## src/rtl/timer_pkg.sv

```systemverilog
// Shared types and constants for the BCD state timer: digit type, digit limits
// and the display FSM state codes.
package timer_pkg;

  localparam int unsigned BCD_W = 4;

  typedef logic [BCD_W-1:0] bcd_digit_t;

  localparam bcd_digit_t DIGIT_MAX = 4'd9;
  localparam bcd_digit_t SEC1_MAX  = 4'd5;

  typedef enum logic [2:0] {
    ST_CLOCK     = 3'd0,
    ST_TIMER     = 3'd1,
    ST_STOPWATCH = 3'd2,
    ST_ALARM     = 3'd3,
    ST_SET       = 3'd4
  } disp_state_e;

  function automatic bcd_digit_t bcd_sat(input bcd_digit_t d, input bcd_digit_t max);
    return (d > max) ? max : d;
  endfunction

  function automatic logic secs_le(input bcd_digit_t s1, input bcd_digit_t s0,
                                   input int unsigned lim);
    return (32'(s1) * 32'd10 + 32'(s0)) <= lim;
  endfunction

endpackage

```

## src/rtl/state_timer_bcd_if.sv

```systemverilog
// Control/status bundle between the display FSM and state_timer_bcd.
// The warn status line exists only when TIMER_WARN_EN is defined.
interface state_timer_bcd_if #(
  parameter int unsigned MIN_DIGITS = 2,
  parameter int unsigned STATE_W    = 3
);
  localparam int unsigned N = MIN_DIGITS + 2;

  logic               tick;
  logic               pauseToggle;
  logic               load;
  logic               countUp;
  logic [4*N-1:0]     initialValue;
  logic [STATE_W-1:0] currentState;
  logic [4*N-1:0]     digitsOut;
  logic               running;
  logic               finished;
`ifdef TIMER_WARN_EN
  logic               warn;

  modport master (
    output tick, pauseToggle, load, countUp, initialValue, currentState,
    input  digitsOut, running, finished, warn
  );
  modport slave (
    input  tick, pauseToggle, load, countUp, initialValue, currentState,
    output digitsOut, running, finished, warn
  );
`else
  modport master (
    output tick, pauseToggle, load, countUp, initialValue, currentState,
    input  digitsOut, running, finished
  );
  modport slave (
    input  tick, pauseToggle, load, countUp, initialValue, currentState,
    output digitsOut, running, finished
  );
`endif

endinterface

```

## src/rtl/bcd_digit_counter.sv

```systemverilog
// One BCD digit with saturating load and wrap at MAX; co flags a wrap
// (carry when counting up, borrow when counting down) on an enabled cycle.
module bcd_digit_counter
  import timer_pkg::*;
#(
  parameter bcd_digit_t MAX = DIGIT_MAX
) (
  input  logic       clk,
  input  logic       reset,
  input  logic       en,
  input  logic       up,
  input  logic       load,
  input  bcd_digit_t loadVal,
  output bcd_digit_t value,
  output logic       co,
  output logic       isMax,
  output logic       isZero
);

  assign isMax  = (value == MAX);
  assign isZero = (value == '0);
  assign co     = en && (up ? isMax : isZero);

  always_ff @(posedge clk) begin
    if (reset) begin
      value <= '0;
    end else if (load) begin
      value <= bcd_sat(loadVal, MAX);
    end else if (en) begin
      if (up) value <= isMax  ? '0  : value + 4'd1;
      else    value <= isZero ? MAX : value - 4'd1;
    end
  end

endmodule

```

## src/rtl/state_timer_bcd.sv

```systemverilog
// mm..m:ss BCD countdown/count-up timer, active only in FSM state STATE_ID.
// Optional warn output (last ten seconds of a countdown) via TIMER_WARN_EN.
module state_timer_bcd
  import timer_pkg::*;
#(
  parameter int unsigned STATE_ID   = 0,
  parameter int unsigned MIN_DIGITS = 2,
  parameter int unsigned STATE_W    = 3
) (
  input logic              slowclk,
  input logic              reset,
  state_timer_bcd_if.slave bus
);

  localparam int unsigned N = MIN_DIGITS + 2;

  logic       active, loadq, qualified, step;
  logic       upper_max, upper_zero, terminal, next_term;
  logic       paused, paused_d, prevPause;
  logic       finished_q, finished_d, running_q;
  logic [N-1:0] en, co, is_max, is_zero;
  bcd_digit_t val [N];

  assign active    = (bus.currentState == STATE_W'(STATE_ID));
  assign loadq     = active && bus.load;
  assign qualified = active && bus.tick && !paused && !finished_q;

  assign upper_max  = &is_max[N-1:1];
  assign upper_zero = &is_zero[N-1:1];
  assign terminal   = bus.countUp ? (is_max[0] && upper_max) : (is_zero[0] && upper_zero);
  // One step short of terminal, so finished rises on the same edge as the value.
  assign next_term  = bus.countUp ? ((val[0] == DIGIT_MAX - 4'd1) && upper_max)
                                  : ((val[0] == 4'd1) && upper_zero);

  assign step = qualified && !terminal && !loadq;
  assign en   = {co[N-2:0], step};

  for (genvar i = 0; i < N; i++) begin : g_dig
    localparam bcd_digit_t DMAX = (i == 1) ? SEC1_MAX : DIGIT_MAX;

    bcd_digit_counter #(.MAX(DMAX)) u_dig (
      .clk     (slowclk),
      .reset   (reset),
      .en      (en[i]),
      .up      (bus.countUp),
      .load    (loadq),
      .loadVal (bus.initialValue[BCD_W*i +: BCD_W]),
      .value   (val[i]),
      .co      (co[i]),
      .isMax   (is_max[i]),
      .isZero  (is_zero[i])
    );

    assign bus.digitsOut[BCD_W*i +: BCD_W] = val[i];
  end

  always_comb begin
    paused_d = paused;
    if (active && bus.pauseToggle && !prevPause) paused_d = !paused;

    finished_d = finished_q;
    if (loadq)
      finished_d = 1'b0;
    else if ((qualified && (terminal || next_term)) || co[N-1])
      finished_d = 1'b1;
  end

`ifdef TIMER_WARN_EN
  logic warn_q, warn_d, near_end, mins_zero;

  assign mins_zero = &is_zero[N-1:2];

  // Evaluated on the post-edge value so warn lines up with digitsOut.
  always_comb begin
    if (loadq)
      near_end = (bus.initialValue[BCD_W*N-1:2*BCD_W] == '0) &&
                 secs_le(bcd_sat(bus.initialValue[7:4], SEC1_MAX),
                         bcd_sat(bus.initialValue[3:0], DIGIT_MAX), 10);
    else if (step)
      near_end = mins_zero && secs_le(val[1], val[0], 11);
    else
      near_end = mins_zero && secs_le(val[1], val[0], 10);
    warn_d = !bus.countUp && !finished_d && near_end;
  end

  assign bus.warn = warn_q;
`endif

  always_ff @(posedge slowclk) begin
    if (reset) begin
      paused     <= 1'b0;
      prevPause  <= 1'b0;
      finished_q <= 1'b0;
      running_q  <= 1'b0;
`ifdef TIMER_WARN_EN
      warn_q     <= 1'b0;
`endif
    end else begin
      paused     <= paused_d;
      prevPause  <= bus.pauseToggle;
      finished_q <= finished_d;
      running_q  <= active && !paused_d && !finished_d;
`ifdef TIMER_WARN_EN
      warn_q     <= warn_d;
`endif
    end
  end

  assign bus.running  = running_q;
  assign bus.finished = finished_q;

endmodule
```

## src/flat_wrapper.sv

```systemverilog
// flat-port wrapper written by rule: the top's interface ports become plain ports
module state_timer_bcd_flat import timer_pkg::*;
#(
  parameter int unsigned STATE_ID   = 0,
  parameter int unsigned MIN_DIGITS = 2,
  parameter int unsigned STATE_W    = 3
)
  (slowclk, reset, bus_tick, bus_pauseToggle, bus_load, bus_countUp, bus_initialValue, bus_currentState, bus_digitsOut, bus_running, bus_finished);
  state_timer_bcd_if #(.MIN_DIGITS(MIN_DIGITS), .STATE_W(STATE_W)) bus_i ();
  input logic slowclk;
  input logic reset;
  input wire logic [$bits(bus_i.tick)-1:0] bus_tick;
  input wire logic [$bits(bus_i.pauseToggle)-1:0] bus_pauseToggle;
  input wire logic [$bits(bus_i.load)-1:0] bus_load;
  input wire logic [$bits(bus_i.countUp)-1:0] bus_countUp;
  input wire logic [$bits(bus_i.initialValue)-1:0] bus_initialValue;
  input wire logic [$bits(bus_i.currentState)-1:0] bus_currentState;
  output wire logic [$bits(bus_i.digitsOut)-1:0] bus_digitsOut;
  output wire logic [$bits(bus_i.running)-1:0] bus_running;
  output wire logic [$bits(bus_i.finished)-1:0] bus_finished;
  assign bus_i.tick = bus_tick;
  assign bus_i.pauseToggle = bus_pauseToggle;
  assign bus_i.load = bus_load;
  assign bus_i.countUp = bus_countUp;
  assign bus_i.initialValue = bus_initialValue;
  assign bus_i.currentState = bus_currentState;
  assign bus_digitsOut = bus_i.digitsOut;
  assign bus_running = bus_i.running;
  assign bus_finished = bus_i.finished;
  state_timer_bcd #(.STATE_ID(STATE_ID), .MIN_DIGITS(MIN_DIGITS), .STATE_W(STATE_W)) u_core (.slowclk(slowclk), .reset(reset), .bus(bus_i));
endmodule
```

## config.mk

```make
export PLATFORM = ihp-sg13g2
export DESIGN_NAME = state_timer_bcd_flat
export DESIGN_NICKNAME = d
export VERILOG_FILES = /design/src/rtl/timer_pkg.sv /design/src/rtl/state_timer_bcd_if.sv /design/src/rtl/bcd_digit_counter.sv /design/src/rtl/state_timer_bcd.sv /design/src/flat_wrapper.sv
export SDC_FILE = /design/constraint.sdc
export NUM_CORES = 1
export LEC_CHECK = 0
export BUFFER_PORTS_ARGS = -buffer_cell sg13g2_buf_4
export CORE_MARGIN = 20
export CORE_UTILIZATION = 29
export CTS_CLUSTER_DIAMETER = 50
export DETAILED_ROUTE_END_ITERATION = 7
export PLACE_DENSITY = 0.57
export SYNTH_ARGS = -nofsm -noshare
export SYNTH_HDL_FRONTEND = slang
export SYNTH_HIERARCHICAL = 1
export SYNTH_SLANG_ARGS = --single-unit
```

## constraint.sdc

```tcl
create_clock -name slowclk -period 5.64 [get_ports slowclk]
set_input_delay 0.564 -clock slowclk [delete_from_list [all_inputs] [get_ports slowclk]]
set_output_delay 0.564 -clock slowclk [all_outputs]
set_load 0.02 [all_outputs]
```

Yosys cells after proc, flatten, opt, wreduce, memory -nomap -nowiden
Cells that the tools add are included.
Operators by class
  $add $sub $neg: 8
  $lt $le $gt $ge: 4
  eq/ne operators: 6
  mux-type cells: 33
  reduce and logical (&&, ||, !) cells: 39
Operators with widths (count)
  4-bit two-way mux: 24
  1-bit logical AND: 19
  4-bit by 1-bit adder with 4-bit output, second input constant: 4
  4-bit == test, second input constant: 4
  4-bit logical NOT: 4
  4-bit by 1-bit subtractor with 4-bit output, second input constant: 4
  4-bit > comparator, second input constant: 3
  1-bit two-way mux: 9
  2-bit nonzero test: 4
  1-bit logical NOT: 7
  3-bit AND reduction: 2
  4-bit by 1-bit == test with 1-bit output, second input constant: 1
  4-bit by 3-bit == test with 1-bit output, second input constant: 1
  4-bit by 3-bit > comparator with 1-bit output, second input constant: 1
  3-bit logical NOT: 1
  1-bit logical OR: 2
Word-level totals
  flip-flop bits (word level): 20
  input bits: 25
  logic and storage cells: 98

Logic depth before layout (Yosys ltp)
Gate-level depths: netlist of run 1.
  depth in word-level cells: 16
  depth in mapped cells: 15
  mapped depth without buffers: 14

Hierarchy
Netlist of run 1, hierarchy kept.
Modules (own cells, without submodules)
  bcd_digit_counter at u_core.g_dig[2].u_dig ...: times used 2, cells an instance 51, area each 684.0 µm², sequential area each 196.0 µm²
  bcd_digit_counter at u_core.g_dig[1].u_dig: times used 1, cells an instance 49, area each 698.5 µm², sequential area each 196.0 µm²
  bcd_digit_counter at u_core.g_dig[0].u_dig: times used 1, cells an instance 50, area each 678.6 µm², sequential area each 196.0 µm²
  state_timer_bcd: times used 1, cells an instance 32, area each 475.3 µm², sequential area each 196.0 µm²

Worst setup path after synthesis of run 1
No wires, ideal clock.
  path type: input port to flip-flop
  start: in bus_currentState[2]
  end: reg u_core.finished_q (netlist: u_core/bus.finished)
  arrival: 2127 ps
  setup slack: 3393 ps
  cell stages on the path: 13
  path buffers: 0
  cell sequence: nor3_2 nand4_1 a221oi_1 inv_1 nor2_1 inv_1 nor2_1 and2_1 and2_1 nor2_1 or2_1 o21ai_1 nor2b_1
On the way
  cells in the longest elaborated chain, start to end: 13
RTL lines
  start: declaration: line flat_wrapper.sv:17  | input wire logic [$bits(bus_i.currentState)-1:0] bus_currentState;
  3-bit logical NOT *: line state_timer_bcd.sv:24  | assign active = (bus.currentState == STATE_W'(STATE_ID));
  1-bit logical AND (3 in a row): line state_timer_bcd.sv:26  | assign qualified = active && bus.tick && !paused && !finished_q;
  1-bit logical AND: line state_timer_bcd.sv:35  | assign step = qualified && !terminal && !loadq;
  1-bit logical AND *: line state_timer_bcd.sv:35
  via u_core.step: line state_timer_bcd.sv:17  | logic active, loadq, qualified, step;
  1-bit logical AND *: line bcd_digit_counter.sv:22  | assign co = en && (up ? isMax : isZero);
  via u_core.co[0]: line state_timer_bcd.sv:21  | logic [N-1:0] en, co, is_max, is_zero;
  1-bit logical AND *: line bcd_digit_counter.sv:22
  via u_core.co[1]: line state_timer_bcd.sv:21
  1-bit logical AND *: line bcd_digit_counter.sv:22
  via u_core.co[2]: line state_timer_bcd.sv:21
  1-bit logical AND *: line bcd_digit_counter.sv:22
  via u_core.co[3]: line state_timer_bcd.sv:21
  1-bit logical OR *: line state_timer_bcd.sv:64  | else if ((qualified && (terminal || next_term)) || co[N-1])
  1-bit two-way mux *: line state_timer_bcd.sv:64
  1-bit two-way mux *: line state_timer_bcd.sv:62  | if (loadq)
  end signal: assignment: line state_timer_bcd.sv:101  | finished_q <= finished_d;
  end: declaration: line state_timer_bcd.sv:20  | logic finished_q, finished_d, running_q;
The timed path passes the listed nets; every way through them passes the cells marked *.
A chain may end at the register's enable or synchronous reset.

Worst setup path after layout of run 1
Ends and elaborated chain as after synthesis.

==> results of run 1 <==
## how the worst min path moves through the flow
stage                                           endpoint  cells past startpoint
after floorplan                       u_core/bus.running                      3
after global placement    u_core/g_dig[0].u_dig/value[2]                      2
after detailed placement  u_core/g_dig[0].u_dig/value[2]                      2
after CTS                 u_core/g_dig[0].u_dig/value[2]                      2
after global routing                  u_core/bus.running                      3
final                                 u_core/bus.running                      3
## logic make-up after synthesis
family	count (synthesis)	synth area share (%)
AND/OR/NAND/NOR	115	34.2
AO/OA/AOI/OAI	55	18.0
XOR/XNOR	12	5.41
other	5	1.13
multiplexers	3	1.69
buffers and inverters	23	9.18
flip-flops	20	30.4
## cells in the final DEF, fill, tap and decap left out, types with 12 or more instances in the layout
| cell type | Yosys | layout |
|---|---|---|
| a21oi_1 | 15 | 15 |
| nor3_1 | 12 | 12 |
| nor2_1 | 21 | 21 |
| buf_4 | 4 | 47 |
| inv_1 | 14 | 14 |
| dfrbpq_1 | 20 | 20 |
| buf_1 | 0 | 22 |
| nand2_1 | 16 | 16 |
| o21ai_1 | 23 | 23 |
| tiehi | 5 | 20 |
## layer usage
layer / vias to the layer above / global-route usage [%] / share of wire [%] / wire (um)
Metal1: 971 / - / - / -
Metal2: 764 / 11.6 / 55 / 3740
Metal3: 14 / 6.80 / 43 / 2900
Metal4: 0 / 0 / 1.6 / 107
Metal5: - / 0 / 0 / 0
## sequential cells by signal (all words and copies together) (netlist names)
| signal | count |
|---|---|
| u_core/prevPause | 1 |
| u_core/paused | 1 |
| u_core/bus.finished | 1 |
| u_core/g_dig.u_dig/value | 16 |
| u_core/bus.running | 1 |
## per-stage QoR
step           cells  hold WS [ps]  worst slack, ps  total power [mW]  area [um2]
6_report         308           354             3150             0.318        3950
2_1_floorplan    248           331             3390             0.235        3330
5_1_grt          308           373             2900             0.331        3950
3_3_place_gp     303           351             3020             0.254        3880
4_1_cts          308           359             3120             0.322        3950
3_5_place_dp     303           346             2930             0.255        3880
## worst max-delay path: cells and delay by family
| kind | cells | cell delay, ps |
|---|---|---|
| AOI/OAI and AO/OA | 2 | 370 |
| buffers and inverters | 3 | 280 |
| and+or+nand+nor | 9 | 1340 |
## cell type report
type / instances / area share (%)
clock buffer: 5 / 1.84
inverter: 14 / 1.93
multi-input combinational: 185 / 48.3
sequential: 20 / 24.8
tie: 20 / 3.67
timing repair buffer: 64 / 19.5
## power breakdown
| group | internal (mW) | switching, mW |
|---|---|---|
| clock network | 0.0326 | 0.0326 |
| registers | 0.197 | 0.00234 |
| logic | 0.0264 | 0.0266 |
| total | 0.256 | 0.0615 |
==> metrics.csv, run 1 <==
metric,value,unit
final_layout_size_suffix_gt1_share,18.5,%
synth_common_cells,"23 x o21ai_1, 21 x nor2_1, 20 x dfrbpq_1, 16 x nand2_1, 15 x a21oi_1",
grt_setup_unrepaired,no,
synth_most_common_cell,o21ai_1,
regArea,980,um2
viasPerCell,5.68,
grt_pass1_wl,10900,um
tap_cells,0,
slew_headroom,84.3,%
drt_iter0_drc,114,
cts_tree,built,
fin_skew,5.47,ps
ys.flop_type,dfrbpq_1,
io_buffers,42,
hold_path.class,reg -> reg,
grt_max_degree,9,
totalWireLength,6740,um
min_from,u_core/paused,
status,"finished, final reports clean",
avgSynthCellArea,13.8,um2
tns,0,ps
top_level_ports,43,
p_leak,438,nW
powerDensity,80.4,nW/um2
crit_arrival,2550,ps
ys_warn_count,8,
endpoint_kind,register,
fill_cells,723,
cts_sinks,20,
synth_top_area_cell,dfrbpq_1,
drv_fanout,0,
netlist.area_leader.share,30.4,%
drv_slew,0,
ctsHoldBuffers,0,
slowest_stage,a221oi_1,
crit_start,bus_currentState[2],
r2r-end,u_core/bus.finished,
r2r_cells,14,
diodes,0,
firstDrtPassIters,4,
min_period,2490,ps
cpPeakStageDelay,320,ps
hold_viol_final,0,
synth_area_leaders,"dfrbpq_1 30%, o21ai_1 6.5%, a221oi_1 5.0%",
tightest_slew,393,ps
cp-start-kind,input port,
cts_max_level,2,
clk_pin_slew,40,ps
insertion_delay,190,ps
cts_buffer_depth,2,
path_max_fanout,6,
fin_crit_sh,44.1,%
grt_use_total,4.45,%
num_rows,27,
routabilityCongestion,0.480,
rr_startpoint,u_core/g_dig[2].u_dig/value[2],
final_nets,335,
clock-root-buffer,buf_4,
core,10700,um2
die_w,145,um
initial_core_util,30.0,%
final_core_util,36.8,%
post_drt_wl_per_cell,21.9,um
cp.required,5700,ps
synth_area,3220,um2
drc,0,
antenna_found_initial,0,
cts_made_buffers,5,
setup_violations,0,
first_global_vias,1818,
yosys_register_bits,20,
maxCapViolations,0,
crit_end,u_core/bus.finished,
r2r_slack,3320,ps
fmax,0.402,GHz
post_cts_resized,0,
yosysUniqueCellTypes,32,
ant_nets,0,
path_class,in -> reg,
seq_area_frac_synth,30.4,%
multiInputGateArea,1910,um2
cpMostUsedCell,nor2_1,
synthToLayoutAreaGrowth,22.7,%
peakVddDrop,0.703,mV
overflow,0,
path_cells,"buf_4, nor3_2, nand4_1, a221oi_1, inv_1, nor2_1, inv_1, nor2_1, and2_1, and2_1, nor2_1, or2_1, o21ai_1, nor2b_1",
cts_setup_buffers,0,
vias,1749,
dp_hpwl,5550,um
fp.dieArea,21100,um2
die_h,145,um
syn_inst,233,
Power figures use the tool's default switching activity.
==> inputs of run 2 (changes only) <==
Settings changed: PLACE_DENSITY 0.57 to 0.59.
Clock period 5.64 ns to 2.2 ns, I/O delays scaled along.
==> run 2 against run 1 <==
Compared with the run above: routed wire length fell by 0.93%; clock skew shrank 2.1 ps; die area stayed put; largest cell class unchanged.
==> metrics.csv, run 2 (synthesis gave the netlist of run 1 again) <==
metric,value,unit,change
diodes,0,,unchanged
cts_buffer_depth,2,,unchanged
p_leak,433,nW,-1.3%
die_h,145,um,unchanged
fin_crit_sh,84.1,%,
path_max_fanout,7,,+1
die_w,145,um,unchanged
routabilityCongestion,0.489,,+1.8%
num_rows,27,,unchanged
clk_pin_slew,40,ps,about the same
io_buffers,42,,unchanged
firstDrtPassIters,4,,unchanged
final_layout_size_suffix_gt1_share,18.3,%,-0.24 points
dpl_cell_area,3910,um2,+0.75%
top_register,u_core/g_dig.u_dig/value,,
grt_use_total,4.32,%,-0.13 points
total_power,0.813,mW,+160%
route.metal4.wl,57,um,-47%
hold_depth,2,,-1
post_drt_wl_per_cell,21.4,um,-2.2%
r2r-end,u_core/bus.finished,,
insertion_delay,190,ps,about the same
overflow,0,,unchanged
cts_sinks,20,,unchanged
tightest_slew,237,ps,-156 ps
mostFrequentLayoutCells,"47 x buf_4, 26 x buf_1, 23 x o21ai_1",,
drv_fanout,0,,unchanged
first_global_vias,1786,,-1.8%
min_from,reset,,
whs_endpoint,u_core/g_dig[0].u_dig/value[0],,
grt_max_degree,9,,unchanged
status,"finished, final reports clean",,
dp_hpwl,5460,um,-1.5%
path_class,reg -> reg,,
slew_headroom,90.5,%,+6.2 points
peakVddDrop,1.77,mV,+150%
final_core_util,37.1,%,+0.27 points
setup_ws,350,ps,-2800 ps
r2r_cells,14,,unchanged
grt_setup_unrepaired,no,,
drc,0,,unchanged
setup_violations,0,,unchanged
cp-start-kind,register,,
fin_hold_ws,169,ps,-185 ps
maxCapViolations,0,,unchanged
tns,0,ps,unchanged
drt_iter0_drc,95,,-17%
cts_tree,built,,
stdcell_area,3980,um2,+0.73%
dr_wl_metal3,2780,um,-4.1%
endpoint_kind,register,,
hold_viol_final,0,,unchanged
cts_setup_buffers,0,,unchanged
cts_made_buffers,5,,unchanged
vias,1771,,+1.3%
fin_skew,3.32,ps,-2.15 ps
rr_startpoint,u_core/g_dig[2].u_dig/value[3],,
ant_nets,0,,unchanged
fp.dieArea,21100,um2,unchanged
largest_register_ff_count,16,,unchanged
post_cts_resized,0,,unchanged
top_layer,Metal4,,
dp.cells,307,,+1.3%
top_level_ports,43,,unchanged
totalWireLength,6680,um,-0.93%
cp.required,2270,ps,-3430 ps
tap_cells,0,,unchanged
core,10700,um2,unchanged
r2r_slack,350,ps,-2970 ps
clock-root-buffer,buf_4,,
stdcell_count,312,,+1.3%
cts_max_level,2,,unchanged
crit_arrival,1920,ps,-630 ps
viasPerCell,5.68,,about the same
final_common_cell,buf_4,,
synthToLayoutAreaGrowth,23.6,%,
final_nets,339,,+1.2%
hold_path.class,in -> reg,,
wl_metal2,3840,um,+2.8%
powerDensity,204,nW/um2,+150%
grt_pass1_wl,10700,um,-1.8%
antenna_found_initial,0,,unchanged
initial_core_util,30.0,%,unchanged
min_period,1850,ps,
place_ws,237,ps,-2700 ps
fmax,0.541,GHz,
drv_slew,0,,unchanged
ctsHoldBuffers,0,,unchanged
## run 2: cell count changes in the layout (fill, tap and decap cells not counted), sizes merged
cell and change:
buf +4
## run 2: layout make-up
class	count	area, um2
fill	740	6750
multi-input combinational	185	1910
sequential	20	980
timing repair buffer	68	798
tie	20	145
inverter	14	76.2
clock buffer	5	72.6
## run 2: routing by layer
metal   global-route usage (%)  vias up
Metal3                    6.73       20
Metal4                       0        0
Metal1                       -      977
Metal5                       0        -
Metal2                    11.1      774
## run 2: critical path, cell delays in order (launching register included)
cell and delay [ps]:
dfrbpq_1 260, or2_1 140, nor3_2 40, and4_1 100, a221oi_1 150, inv_1 100
nor2_1 190, inv_1 80, nor2_1 100, and2_1 170, and2_1 110, nor2_1 30
or2_1 100, o21ai_1 50, nor2b_1 120
## run 2: how the worst max path moves through the flow
stage,from,to,cells after the start
final,u_core/g_dig[2].u_dig/value[3],u_core/bus.finished,14
after global routing,u_core/g_dig[2].u_dig/value[3],u_core/bus.finished,14
after CTS,u_core/g_dig[3].u_dig/value[3],u_core/bus.finished,14
after detailed placement,bus_currentState[2],u_core/bus.finished,14
after global placement,bus_currentState[2],u_core/bus.finished,14
after floorplan,u_core/g_dig[3].u_dig/value[0],u_core/bus.finished,15
## run 2: power by group
group          internal, mW  switching (mW)  total [mW]
Clock                0.0836          0.0831       0.167
Sequential            0.504         0.00666       0.511
Combinational        0.0682          0.0665       0.135
Total                 0.656           0.156       0.813
==> inputs of run 3 (changes only) <==
Settings changed: PLACE_DENSITY 0.59 to 0.57.
Clock period 2.2 ns to 1.77 ns, I/O delays scaled along.
==> run 3 against run 2 <==
Compared with the run above: clock-buffer cell count grew 2; cell area grew 1.2%; first-iteration DRC count grew 55%; clock skew grew 4.1 ps; register-to-register slack lost 200 ps; flip-flop and latch count is the same; routed wire length grew 3.2%; clock power grew 37%; combinational power grew 27%; final cell count grew 0.96%; die area is the same; global-route usage grew 0.18 points; largest cell class unchanged.
==> metrics.csv, run 3 (synthesis gave the netlist of run 1 again) <==
metric,value,unit,change
status,"finished, final reports clean",,
crit_arrival,1690,ps,-230 ps
diodes,0,,unchanged
top_level_ports,43,,unchanged
drv_slew,0,,unchanged
num_rows,27,,unchanged
final_nets,340,,+0.29%
fp.dieArea,21100,um2,unchanged
antenna_found_initial,0,,unchanged
ant_nets,0,,unchanged
core,10700,um2,unchanged
io_buffers,42,,unchanged
first_global_vias,1828,,+2.4%
final_layout_size_suffix_gt1_share,21.9,%,+3.6 points
r2r-end,u_core/bus.finished,,
insertion_delay,200,ps,about the same
crit_start,u_core/g_dig[3].u_dig/value[3],,
min_period,1620,ps,-234 ps
endpoint_kind,register,,
top_layer,Metal4,,
rr_startpoint,u_core/g_dig[3].u_dig/value[3],,
die_h,145,um,unchanged
grt_setup_unrepaired,no,,
setup_ws,154,ps,-196 ps
dp_hpwl,5600,um,+2.5%
overflow,0,,unchanged
grt_use_total,4.50,%,+0.18 points
firstDrtPassIters,4,,unchanged
cts_sinks,20,,unchanged
viasPerCell,5.77,,+1.7%
hold_viol_final,0,,unchanged
total_power,1.04,mW,+27%
tightest_slew,250,ps,+12.3 ps
peakVddDrop,2.65,mV,+50%
die_w,145,um,unchanged
cp.required,1840,ps,-430 ps
hold_depth,2,,unchanged
cts_tree,built,,
drt_iter0_drc,147,,+55%
tap_cells,0,,unchanged
route.metal4.wl,125,um,+120%
path_class,reg -> reg,,
top_register,u_core/g_dig.u_dig/value,,
dpl_cell_area,3940,um2,+0.74%
post_drt_wl_per_cell,21.9,um,+2.2%
synthToLayoutAreaGrowth,25.1,%,
drc,0,,unchanged
dr_wl_metal3,3150,um,+14%
grt_max_degree,9,,unchanged
tns,0,ps,unchanged
powerDensity,257,nW/um2,+26%
setup_violations,0,,unchanged
wl_metal2,3610,um,-6.1%
routabilityCongestion,0.518,,+6.1%
min_from,bus_pauseToggle,,
final_core_util,37.5,%,+0.44 points
cts_max_level,2,,unchanged
fmax,0.619,GHz,+14%
stdcell_area,4030,um2,+1.2%
cts_made_buffers,5,,unchanged
fin_hold_ws,137,ps,-32.0 ps
maxCapViolations,0,,unchanged
drv_fanout,0,,unchanged
cts_buffer_depth,2,,unchanged
slew_headroom,90.0,%,-0.49 points
place_ws,47.6,ps,-189 ps
stdcell_count,315,,+0.96%
totalWireLength,6890,um,+3.2%
mostFrequentLayoutCells,"47 x buf_4, 28 x buf_1, 23 x o21ai_1",,
r2r_cells,14,,unchanged
grt_pass1_wl,11000,um,+2.8%
fin_skew,7.44,ps,+4.12 ps
hold_path.class,in -> reg,,
cp-start-kind,register,,
dp.cells,308,,+0.33%
clk_pin_slew,40,ps,about the same
whs_endpoint,u_core/prevPause,,
clock-root-buffer,buf_4,,
final_common_cell,buf_4,,
largest_register_ff_count,16,,unchanged
fin_crit_sh,91.3,%,+7.2 points
r2r_slack,150,ps,-200 ps
path_max_fanout,7,,unchanged
vias,1819,,+2.7%
initial_core_util,30.0,%,unchanged
p_leak,431,nW,-0.54%
fill_cells,733,,-0.95%
run 3: cell count changes in the layout (fill, tap and decap cells not counted), sizes merged:
cell,delta
buf,+3
run 3: how the worst max path moves through the flow:
stage / cells past startpoint / to / slack, ps
finish: 14 / u_core/bus.finished / 150
global route: 14 / u_core/bus.finished / 3
CTS: 14 / u_core/bus.finished / 120
detailed placement: 14 / u_core/bus.finished / 50
global placement: 14 / u_core/bus.finished / 120
floorplan: 15 / u_core/bus.finished / -40
run 3: final cells by class:
class	count	area [um2]	share of cell area [%]
Clock buffer	7	87.1	2.16
Multi-Input combinational cell	185	1920	47.6
Timing Repair Buffer	69	807	20.0
Sequential cell	20	991	24.6
Inverter	14	79.8	1.98
Tie cell	20	145	3.60
run 3: worst max-delay path: stages (launching register included):
cell and delay [ps]:
dfrbpq_2 230, or2_1 120, nor3_2 50, and4_1 100, a221oi_1 200, inv_2 90
nor2_2 70, inv_2 40, nor2_2 60, and2_2 150, and2_1 100, nor2_1 30
or2_1 100, o21ai_1 50, nor2b_1 110
run 3: power by group:
group          internal [mW]  switching, mW  total (mW)
Clock                  0.117          0.112       0.229
Combinational         0.0851         0.0859       0.171
Sequential             0.628        0.00796       0.636
run 3: metal layers:
metal / vias to the layer above / track usage [%]
Metal1: 977 / -
Metal4: 0 / 0
Metal5: - / 0
Metal2: 813 / 11.0
Metal3: 29 / 7.47
run 3: repair_timing:
item                                    CTS  global route
hold endpoints to repair                  0             0
hold buffers                              0             0
gates resized for setup                   0             2
endpoints found under the setup margin    0             1
setup buffers                             0             0
